===== src/rtl/clock_time_ctrl.sv =====
// clock_time_ctrl: divides clk into a 1 Hz tick, cascades sec->min->hour
// while running, and lets the user step hours then minutes in set mode.
module clock_time_ctrl #(
    parameter int TICK_DIV = 50_000_000,
    parameter int SEC_MAX  = 59,
    parameter int MIN_MAX  = 59,
    parameter int HOUR_MAX = 23
) (
    input  logic       clk,
    input  logic       reset,
    input  logic       btn_mode,
    input  logic       btn_inc,
    output logic       tick,
    output logic [5:0] sec,
    output logic [5:0] min,
    output logic [4:0] hour,
    output logic [1:0] mode
);
    localparam int PW = ($clog2(TICK_DIV) < 1) ? 1 : $clog2(TICK_DIV);
    localparam logic [PW-1:0] PRE_LAST  = PW'(TICK_DIV - 1);
    localparam logic [PW-1:0] PRE_ZERO  = PW'(0);
    localparam logic [PW-1:0] PRE_ONE   = PW'(1);
    localparam logic [5:0]    SEC_LAST  = 6'(SEC_MAX);
    localparam logic [5:0]    MIN_LAST  = 6'(MIN_MAX);
    localparam logic [4:0]    HOUR_LAST = 5'(HOUR_MAX);

    typedef enum logic [1:0] {
        ST_RUN      = 2'b00,
        ST_SET_HOUR = 2'b01,
        ST_SET_MIN  = 2'b10
    } state_t;

    // Increment a 6-bit field, wrapping to zero after its terminal value.
    function automatic logic [5:0] wrap_inc6(input logic [5:0] v, input logic [5:0] last);
        logic [5:0] r;
        if (v == last) r = 6'd0;
        else           r = v + 6'd1;
        return r;
    endfunction

    // Increment a 5-bit field, wrapping to zero after its terminal value.
    function automatic logic [4:0] wrap_inc5(input logic [4:0] v, input logic [4:0] last);
        logic [4:0] r;
        if (v == last) r = 5'd0;
        else           r = v + 5'd1;
        return r;
    endfunction

    state_t          state_r, state_s;
    logic [PW-1:0]   pre_r, pre_s;
    logic [5:0]      sec_r, sec_s;
    logic [5:0]      min_r, min_s;
    logic [4:0]      hour_r, hour_s;
    logic            mode_q_r, inc_q_r;
    logic            mode_press_s, inc_press_s, tick_s;

    // A mode press wins over a simultaneous inc press.
    assign mode_press_s = btn_mode & ~mode_q_r;
    assign inc_press_s  = btn_inc & ~inc_q_r & ~mode_press_s;
    assign tick_s       = (state_r == ST_RUN) && (pre_r == PRE_LAST);

    assign tick = tick_s;
    assign sec  = sec_r;
    assign min  = min_r;
    assign hour = hour_r;
    assign mode = state_r;

    // Next-state logic: mode sequencing, prescaler, run cascade and set stepping.
    always_comb begin
        state_s = state_r;
        pre_s   = pre_r;
        sec_s   = sec_r;
        min_s   = min_r;
        hour_s  = hour_r;
        case (state_r)
            ST_RUN: begin
                if (tick_s) begin
                    pre_s = PRE_ZERO;
                    sec_s = wrap_inc6(sec_r, SEC_LAST);
                    if (sec_r == SEC_LAST) begin
                        min_s = wrap_inc6(min_r, MIN_LAST);
                        if (min_r == MIN_LAST) hour_s = wrap_inc5(hour_r, HOUR_LAST);
                        else                   hour_s = hour_r;
                    end else begin
                        min_s  = min_r;
                        hour_s = hour_r;
                    end
                end else begin
                    pre_s = pre_r + PRE_ONE;
                end
                // Any pending tick above is still applied on the leaving edge.
                if (mode_press_s) begin
                    state_s = ST_SET_HOUR;
                    pre_s   = PRE_ZERO;
                end else begin
                    state_s = ST_RUN;
                end
            end
            ST_SET_HOUR: begin
                pre_s = PRE_ZERO;
                if (mode_press_s)     state_s = ST_SET_MIN;
                else if (inc_press_s) hour_s  = wrap_inc5(hour_r, HOUR_LAST);
                else                  state_s = ST_SET_HOUR;
            end
            ST_SET_MIN: begin
                pre_s = PRE_ZERO;
                if (mode_press_s) begin
                    // Restart the second cleanly so the first tick is a full period away.
                    state_s = ST_RUN;
                    sec_s   = 6'd0;
                end else if (inc_press_s) begin
                    min_s = wrap_inc6(min_r, MIN_LAST);
                end else begin
                    state_s = ST_SET_MIN;
                end
            end
            default: begin
                state_s = ST_RUN;
                pre_s   = PRE_ZERO;
            end
        endcase
    end

    // State registers; button history resets high so a held button is not a press.
    always_ff @(posedge clk or negedge reset) begin
        if (!reset) begin
            state_r  <= ST_RUN;
            pre_r    <= PRE_ZERO;
            sec_r    <= 6'd0;
            min_r    <= 6'd0;
            hour_r   <= 5'd0;
            mode_q_r <= 1'b1;
            inc_q_r  <= 1'b1;
        end else begin
            state_r  <= state_s;
            pre_r    <= pre_s;
            sec_r    <= sec_s;
            min_r    <= min_s;
            hour_r   <= hour_s;
            mode_q_r <= btn_mode;
            inc_q_r  <= btn_inc;
        end
    end
endmodule


===== config.mk =====
export PLATFORM = asap7
export DESIGN_NAME = clock_time_ctrl
export DESIGN_NICKNAME = d
export VERILOG_FILES = /design/src/rtl/clock_time_ctrl.sv
export SDC_FILE = /design/constraint.sdc
export NUM_CORES = 1
export LEC_CHECK = 0
export BUFFER_PORTS_ARGS = -buffer_cell BUFx2_ASAP7_75t_R
export CORE_MARGIN = 2
export CORE_UTILIZATION = 48
export CORNER = BC
export DETAILED_ROUTE_END_ITERATION = 8
export PLACE_DENSITY = 0.68
export SYNTH_ARGS = -nofsm -noshare
export SYNTH_HDL_FRONTEND = slang
export SYNTH_SLANG_ARGS = --single-unit

===== constraint.sdc =====
# times in ps, capacitances in fF
create_clock -name clk -period 360 [get_ports clk]
set_input_delay 36 -clock clk [delete_from_list [all_inputs] [get_ports clk]]
set_output_delay 36 -clock clk [all_outputs]
set_load 10 [all_outputs]

==> flow_summary.json, run 1 <==
{
  "syn_to_final_growth_pct": 16.2,
  "diodes": 0,
  "vias_per_cell": 6.41,
  "die_x_um": 12.6,
  "p_sw_frac": 0.487,
  "yosysMostFrequentCell": "DFFASRHQNx1",
  "finalHoldViolations": 0,
  "cts_sinks": 47,
  "wire_per_inst_um": 1.62,
  "pwr-share-seq": 0.377,
  "fin_setup_tns_ps": 0,
  "syn_area_per_cell_um2": 0.151,
  "final_area_um2": 41.5,
  "synthArstFlopShare": 1.00,
  "wl_m3_um": 291,
  "place_area_um2": 40.6,
  "cts_max_level": 2,
  "synth_area_leaders": "DFFASRHQNx1 50%, AND3x1 5.9%, OAI21x1 4.9%",
  "setup_viol": 0,
  "grt_pass1_vias": 2200,
  "slew_headroom": 0.502,
  "cts_made_buffers": 5,
  "path_class": "reg -> out",
  "drive_gt1_frac": 0.235,
  "clock-root-buffer": "BUFx2",
  "ys_types": 29,
  "clkPwrFrac": 0.153,
  "drtIter0Drc": 100,
  "ios": 24,
  "nFillCells": 406,
  "dr.pass1.iters": 3,
  "portBuffers": 23,
  "path_cells": "OR5x1 -> NOR3x1 -> AND5x1 -> BUFx2",
  "fin_crit_sh": 0.824,
  "start_util": 0.500,
  "rows": 31,
  "yosysWarnings": 1,
  "netlist_area_um2": 35.7,
  "total_power_uw": 694,
  "post-cts-setup-buffers": 0,
  "p_per_area_nw_per_um2": 16700,
  "combPwrFrac": 0.470,
  "ir_worst_vdd_uv": 3710,
  "nets": 310,
  "drc": 0,
  "finalWirelength_um": 596,
  "max_stage_delay_ps": 58,
  "pre_cts_ws_ps": 76.8,
  "p_int_uw": 356,
  "worstMarginPinSlew_ps": 159,
  "yosysTopAreaCellShare": 0.499,
  "dieArea_um2": 159,
  "crit_slowest_cell": "DFFASRHQNx1",
  "hpwl_um": 452,
  "insertion_delay_ps": 42,
  "num_vias": 2367,
  "endpoint_kind": "primary output",
  "fin_ws_ps": 63.4,
  "critPathMaxFanout": 8,
  "finalNonFillerCells": 369,
  "rsz0062_at_grt": "no",
  "maxCapViolCount": 0,
  "wirelength_m2_um": 252,
  "status": "finished, final reports clean",
  "cp.arrival_ps": 261,
  "hp-class": "in -> reg",
  "gp_congestion": 0.536,
  "path_clk_slew_ps": 30,
  "finalMaxSlewViolations": 0,
  "dp_cells": 359,
  "syn_inst": 236,
  "power.switching_uw": 338,
  "core-area_um2": 71.4,
  "fmaxAchievable_mhz": 3370,
  "fin_crit_ps": 297,
  "critPathLaunchType": "flip-flop",
  "max-clock-path-buffers": 2,
  "p_leak_uw": 0.0191,
  "grt_max_degree": 48,
  "dr_wl_m4_um": 37,
  "grt_overflow": 0,
  "grt_pass1_wl_um": 1020,
  "ys.flop_type": "DFFASRHQNx1",
  "yosysSeqAreaShare": 0.499,
  "ys_seq_elements": 47,
  "yosysTopAreaCell": "DFFASRHQNx1",
  "grt_usage": 0.0464,
  "die_height_um": 12.6,
  "fin_worst_skew_ps": 4.66,
  "ant_nets": 0,
  "critPathRequiredTime_ps": 324,
  "tritoncts": "done",
  "synth_commonest_cells": "47 x DFFASRHQNx1, 24 x AND3x1, 24 x INVx1"
}
-- per-stage QoR --
step           hold slack [ps]  utilization
4_1_cts                   3.54        0.581
5_1_grt                   1.41        0.581
2_1_floorplan             10.2            -
3_5_place_dp              39.1        0.568
3_3_place_gp              39.1        0.568
6_report                  4.44        0.581
-- worst max-delay path, delay by kind of cell (launching register included) --
| family | cells | cell delay, ps |
|---|---|---|
| buf+inv | 1 | 34 |
| flops | 1 | 58 |
| simple gates | 3 | 123 |
-- power by group through the flow --
stage          clock network [uW]  registers (uW)  logic [uW]
3_3_place_gp                    0             265         327
5_1_grt                       114             266         338
3_5_place_dp                    0             267         328
2_1_floorplan                   0             245         293
6_report                      106             261         326
4_1_cts                       108             262         329
-- registers in the layout, indices dropped and copies added, names as in the netlist --
register  flops
mode          2
inc_q_r       1
hour          5
mode_q_r      1
pre_r        26
min           6
sec           6
-- worst paths after layout --
| path | start | to | slack [ps] | cells past startpoint |
|---|---|---|---|---|
| max | pre_r[0] | tick | 63 | 4 |
| min | btn_inc | inc_q_r | 4 | 2 |
| max reg2reg | pre_r[0] | pre_r[22] | 71 | 6 |
| min reg2reg | min[5] | min[5] | 45 | 1 |
| max in group asynchronous | reset | mode_q_r | 279 | 1 |
| min in group asynchronous | reset | min[5] | 16 | 1 |
-- cell usage in the layout (no fill, tap or decap), drive strengths merged, types with 2 or more instances in the layout --
cell and instances:
NAND2 14, OR4 10, OA21 3, OAI21 15, OR5 9, INV 25
DFFASRHQN 47, AND3 25, AND4 5, AND5 4, NOR2 7, OR2 5
TIEHI 47, XNOR2 6, XOR2 5, OR3 12, NOR3 3, AO21 8
BUF 33, AND2 14, AOI21 2, OA211 4
-- cell families (layout without fill, tap and decap cells) --
family / after synthesis / in the layout / share of synthesized area
AO/OA/AOI/OAI: 35 / 35 / 0.109
XOR/XNOR: 11 / 11 / 0.0494
buffers and inverters: 33 / 58 / 0.0494
flip-flops: 47 / 47 / 0.499
other: 1 / 47 / 0.00122
AND/OR/NAND/NOR: 109 / 109 / 0.292
-- layer usage --
| layer | global-route usage | share of wire | up-vias |
|---|---|---|---|
| M6 | 0 | 0 | 0 |
| M2 | 0.112 | 0.42 | 1330 |
| M5 | 0.0116 | 0.023 | 0 |
| M7 | 0 | 0 | - |
| M3 | 0.0893 | 0.49 | 100 |
| M4 | 0.0132 | 0.062 | 18 |
| M1 | - | - | 919 |
-- repair_timing --
action	4_1_cts	5_1_grt
gates resized for setup	0	0
endpoints found under the hold margin	2	0
hold buffers	2	0
-- final cells by class --
cell class              count  area, um^2  share of cell area
flip-flops and latches     47        17.8               0.429
well taps                  62        1.81              0.0436
clock buffers               7       0.671              0.0162
clock inverters             1      0.0875             0.00211
repair buffers             26        1.91              0.0460
inverters                  24        1.05              0.0253
tie cells                  47        2.06              0.0495
multi-input cells         155        16.1               0.388
(Power assumes the default switching activity.)
==> run 2, diff against run 1 <==
clock period = 290 ps   (was 360 ps; I/O delays follow)
==> run 2 against run 1 <==
Effect of this change: routed wire length increased by 6.4%; non-clock buffer count increased by 15; clock power increased by 26%; register-to-register slack got worse by 41 ps; critical endpoint unchanged; via count increased by 2.4%; flip-flop and latch count unchanged.
==> flow_summary.json, run 2 (synthesized netlist as in run 1, its figures left out) <==
{
  "finalNonFillerCells": 384,
  "crit_slowest_cell": "DFFASRHQNx1",
  "grt_max_degree": 29,
  "finalHoldViolations": 0,
  "drive_gt1_frac": 0.270,
  "portBuffers": 23,
  "cp.arrival_ps": 237,
  "dieArea_um2": 159,
  "path_class": "reg -> out",
  "diodes": 0,
  "top_register": "pre_r",
  "core-area_um2": 71.4,
  "slew_headroom": 0.781,
  "cts_made_buffers": 5,
  "finalWirelength_um": 634,
  "start_util": 0.500,
  "cp_top_family": "simple AND/OR/NAND/NOR gates",
  "ios": 24,
  "die_height_um": 12.6,
  "endpoint_kind": "primary output",
  "path_buf_inv": 1,
  "fin_worst_skew_ps": 5.08,
  "rsz0062_at_grt": "no",
  "finalMaxSlewViolations": 0,
  "grt_overflow": 0,
  "fin_setup_tns_ps": 0,
  "ctsResizeCount": 0,
  "holdPathStages": 3,
  "final_cell_mix": "47 x DFFASRHQNx1, 47 x TIEHIx1, 35 x BUFx2",
  "grt_pass1_wl_um": 1070,
  "cts_sinks": 47,
  "critPathLaunchType": "flip-flop",
  "status": "finished, final reports clean",
  "die_x_um": 12.6,
  "fin_crit_sh": 0.916,
  "place_area_um2": 41.6,
  "tritoncts": "done",
  "maxCapViolCount": 0,
  "syn_to_final_growth_pct": 19.8,
  "grt_pass1_vias": 2261,
  "max-clock-path-buffers": 2,
  "num_vias": 2424,
  "nets": 325,
  "critPathRequiredTime_ps": 261,
  "crit_cells": 4,
  "rows": 31,
  "dp_cells": 370,
  "fmaxAchievable_mhz": 3760,
  "dr.pass1.iters": 3,
  "cts_max_level": 2,
  "largest_reg_flops": 26,
  "path_clk_slew_ps": 32,
  "setup_viol": 0,
  "wire_per_inst_um": 1.65,
  "vias_per_cell": 6.31,
  "p_per_area_nw_per_um2": 20600,
  "clock-root-buffer": "BUFx2",
  "ant_nets": 0,
  "grt_usage": 0.0492,
  "drc": 0,
  "insertion_delay_ps": 41,
  "path_cells": "OR5x1 -> NOR3x1 -> AND5x1 -> BUFx2",
  "final_util": 0.599,
  "max_stage_delay_ps": 50,
  "final_area_um2": 42.8,
  "gp_congestion": 0.527,
  "nFillCells": 385,
  "drtIter0Drc": 98,
  "r2r_cells": 6,
  "ir_worst_vdd_uv": 4670,
  "p_leak_uw": 0.0207,
  "fin_crit_ps": 266,
  "hpwl_um": 482,
  "hp-class": "in -> reg",
  "worstMarginPinSlew_ps": 70.1,
  "critPathMaxFanout": 8
}
[run 2: worst register-to-register path: cells and delay by family (launching register included)]
kind	cells	stage delay [ps]
XOR/XNOR	1	28
flip-flops	1	50
AND/OR/NAND/NOR	5	172
[run 2: layout make-up]
class	count	area, um^2	area share
sequential	47	17.8	0.416
multi-input combinational	155	16.1	0.376
timing repair buffer	41	3.16	0.0740
tie	47	2.06	0.0481
tap	62	1.81	0.0423
inverter	24	1.05	0.0245
clock buffer	8	0.787	0.0184
[run 2: per-layer routing]
metal	part of all wire	wire length (um)	GRT usage
M2	0.41	262	0.118
M3	0.48	304	0.0954
M4	0.079	50	0.0135
M5	0.027	17	0.0123
M6	0	0	0
M7	0	0	0
[run 2: power breakdown]
| group | switching, uW | leakage (uW) | total, uW | internal [uW] |
|---|---|---|---|---|
| registers | 60.3 | 0.00512 | 313 | 252 |
| logic | 287 | 0.0150 | 435 | 148 |
| clock network | 75.6 | 0.000565 | 134 | 58.8 |
[run 2: path summary, 6_finish.rpt]
path | start | slack [ps] | to
setup / recovery | pre_r[3] | 24 | tick
hold / removal | btn_inc | 10 | inc_q_r
setup reg to reg | pre_r[3] | 29 | pre_r[22]
hold reg to reg | min[5] | 46 | min[5]
max in group asynchronous | reset | 204 | pre_r[3]
min in group asynchronous | reset | 12 | min[3]
[run 2: per-stage QoR]
stage	setup WS [ps]	hold WS (ps)	total power, uW
2_1_floorplan	21.8	3.21	668
3_3_place_gp	34.1	32.1	751
3_5_place_dp	32.8	32.1	753
4_1_cts	23.7	1.98	887
5_1_grt	16.0	7.01	916
6_report	24.2	9.90	882
[run 2: timing repair]
item                       CTS  global route
hold buffers                 5             1
hold endpoints to repair    19             2
setup buffers                0             0
setup endpoints to repair    0             0
==> run 3, diff against run 2 <==
CORE_UTILIZATION = 39   (was 48)
PLACE_DENSITY = not set   (was 0.68)
==> run 3 against run 2 <==
Effect of this change: global-route usage down 0.77 points; critical path type unchanged; largest cell class unchanged; critical endpoint unchanged; final cell count increased by 1.3%; non-clock buffer count down 1; setup slack lost 3.7 ps; register-to-register slack got worse by 4 ps; clock-buffer cell count is the same; maximum frequency down 1.4%; combinational power barely moved; sequential share of layout area shrank 0.099 points; sequential power about the same; critical path depth is the same; routed wire length decreased by 2.5%.
==> flow_summary.json, run 3 (synthesized netlist as in run 1, its figures left out) <==
{
  "p_per_area_nw_per_um2": 20500,
  "grt_usage": 0.0416,
  "core-area_um2": 87.2,
  "fmaxAchievable_mhz": 3710,
  "grt_max_degree": 27,
  "ctsResizeCount": 0,
  "fin_setup_tns_ps": 0,
  "hpwl_um": 464,
  "worstMarginPinSlew_ps": 78.5,
  "slew_headroom": 0.755,
  "wl_m3_um": 300,
  "p_sw_frac": 0.478,
  "top_register": "pre_r",
  "drtIter0Drc": 64,
  "diodes": 0,
  "status": "finished, final reports clean",
  "grt_overflow": 0,
  "syn_to_final_growth_pct": 20.0,
  "clock-root-buffer": "BUFx2",
  "clkPwrFrac": 0.153,
  "ant_nets": 0,
  "vias_per_cell": 6.37,
  "cts_sinks": 47,
  "hp-class": "in -> async",
  "dieArea_um2": 184,
  "fin_crit_sh": 0.929,
  "rsz0062_at_grt": "no",
  "finalMaxSlewViolations": 0,
  "p_int_uw": 458,
  "gp_congestion": 0.560,
  "finalHoldViolations": 0,
  "drive_gt1_frac": 0.268,
  "total_power_uw": 879,
  "start_util": 0.409,
  "tritoncts": "done",
  "die_x_um": 13.6,
  "wirelength_m2_um": 258,
  "largest_reg_flops": 26,
  "dr_wl_m4_um": 47,
  "ir_worst_vdd_uv": 7070,
  "cts_made_buffers": 5,
  "cts_max_level": 2,
  "fin_crit_ps": 269,
  "finalWirelength_um": 618,
  "wire_per_inst_um": 1.59,
  "endpoint_kind": "primary output",
  "path_class": "reg -> out",
  "maxCapViolCount": 0,
  "drc": 0,
  "power.switching_uw": 421,
  "setup_viol": 0,
  "die_height_um": 13.6,
  "cp.arrival_ps": 240,
  "pwr-share-seq": 0.355,
  "dp_cells": 376,
  "grt_pass1_vias": 2225,
  "critPathRequiredTime_ps": 261,
  "ios": 24,
  "path_clk_slew_ps": 30,
  "critPathMaxFanout": 8,
  "p_leak_uw": 0.0206,
  "max-clock-path-buffers": 2,
  "fin_worst_skew_ps": 3.97,
  "grt_pass1_wl_um": 1020,
  "portBuffers": 23,
  "nets": 324,
  "r2r_slack_ps": 25,
  "finalNonFillerCells": 389,
  "combPwrFrac": 0.492,
  "final_cell_mix": "47 x DFFASRHQNx1, 47 x TIEHIx1, 34 x BUFx2",
  "rows": 34,
  "num_vias": 2478,
  "dr.pass1.iters": 4,
  "insertion_delay_ps": 41,
  "critPathLaunchType": "flip-flop"
}
[run 3: worst max-delay path, cell delays in order (launching register included)]
cell         delay [ps]
DFFASRHQNx1          51
OR5x1                45
NOR3x1               17
AND5x1               49
BUFx2                35
[run 3: final timing paths]
path,start,end,depth (start not counted)
max in group asynchronous,reset,pre_r[3],3
worst max-delay path,pre_r[3],tick,4
worst min register to register,min[5],min[5],1
worst max register to register,pre_r[3],min[5],6
worst min-delay path,reset,sec[5],2
min in group clk,btn_inc,inc_q_r,3
[run 3: through the flow]
| step | setup WS [ps] | cell area [um^2] | utilization | hold slack, ps |
|---|---|---|---|---|
| after floorplan | 21.8 | 37.7 | - | 3.21 |
| after global placement | 31.2 | 41.7 | 0.478 | 32.1 |
| after detailed placement | 29.9 | 41.7 | 0.478 | 32.2 |
| after CTS | 19.0 | 42.9 | 0.491 | 5.85 |
| after global routing | 12.1 | 42.9 | 0.491 | 4.79 |
| final | 20.5 | 42.9 | 0.491 | 5.15 |
[run 3: power by group through the flow]
| stage | registers (uW) | clock network, uW | logic (uW) |
|---|---|---|---|
| floorplan | 304 | 0 | 363 |
| detailed placement | 319 | 0 | 432 |
| global placement | 318 | 0 | 431 |
| global route | 317 | 144 | 447 |
| CTS | 313 | 137 | 435 |
| finish | 312 | 135 | 432 |
[run 3: timing repair]
action	in CTS	in global routing
setup buffers	0	0
hold endpoints to repair	21	0
hold buffers	5	0
[run 3: per-layer routing]
metal  up-vias  global-route usage  share of wire
M7           -                   0              0
M3         123              0.0808           0.49
M2        1388              0.0965           0.42
M1         947                   -              -
M4          20              0.0152          0.076
M6           0                   0              0
M5           0              0.0105          0.018
[run 3: cell type report]
type                    instances  area, um^2
fillers                       476        44.4
flip-flops and latches         47        17.8
multi-input cells             155        16.1
repair buffers                 40        3.09
tie cells                      47        2.06
well taps                      68        1.98
inverters                      24        1.05
clock buffers                   8       0.787
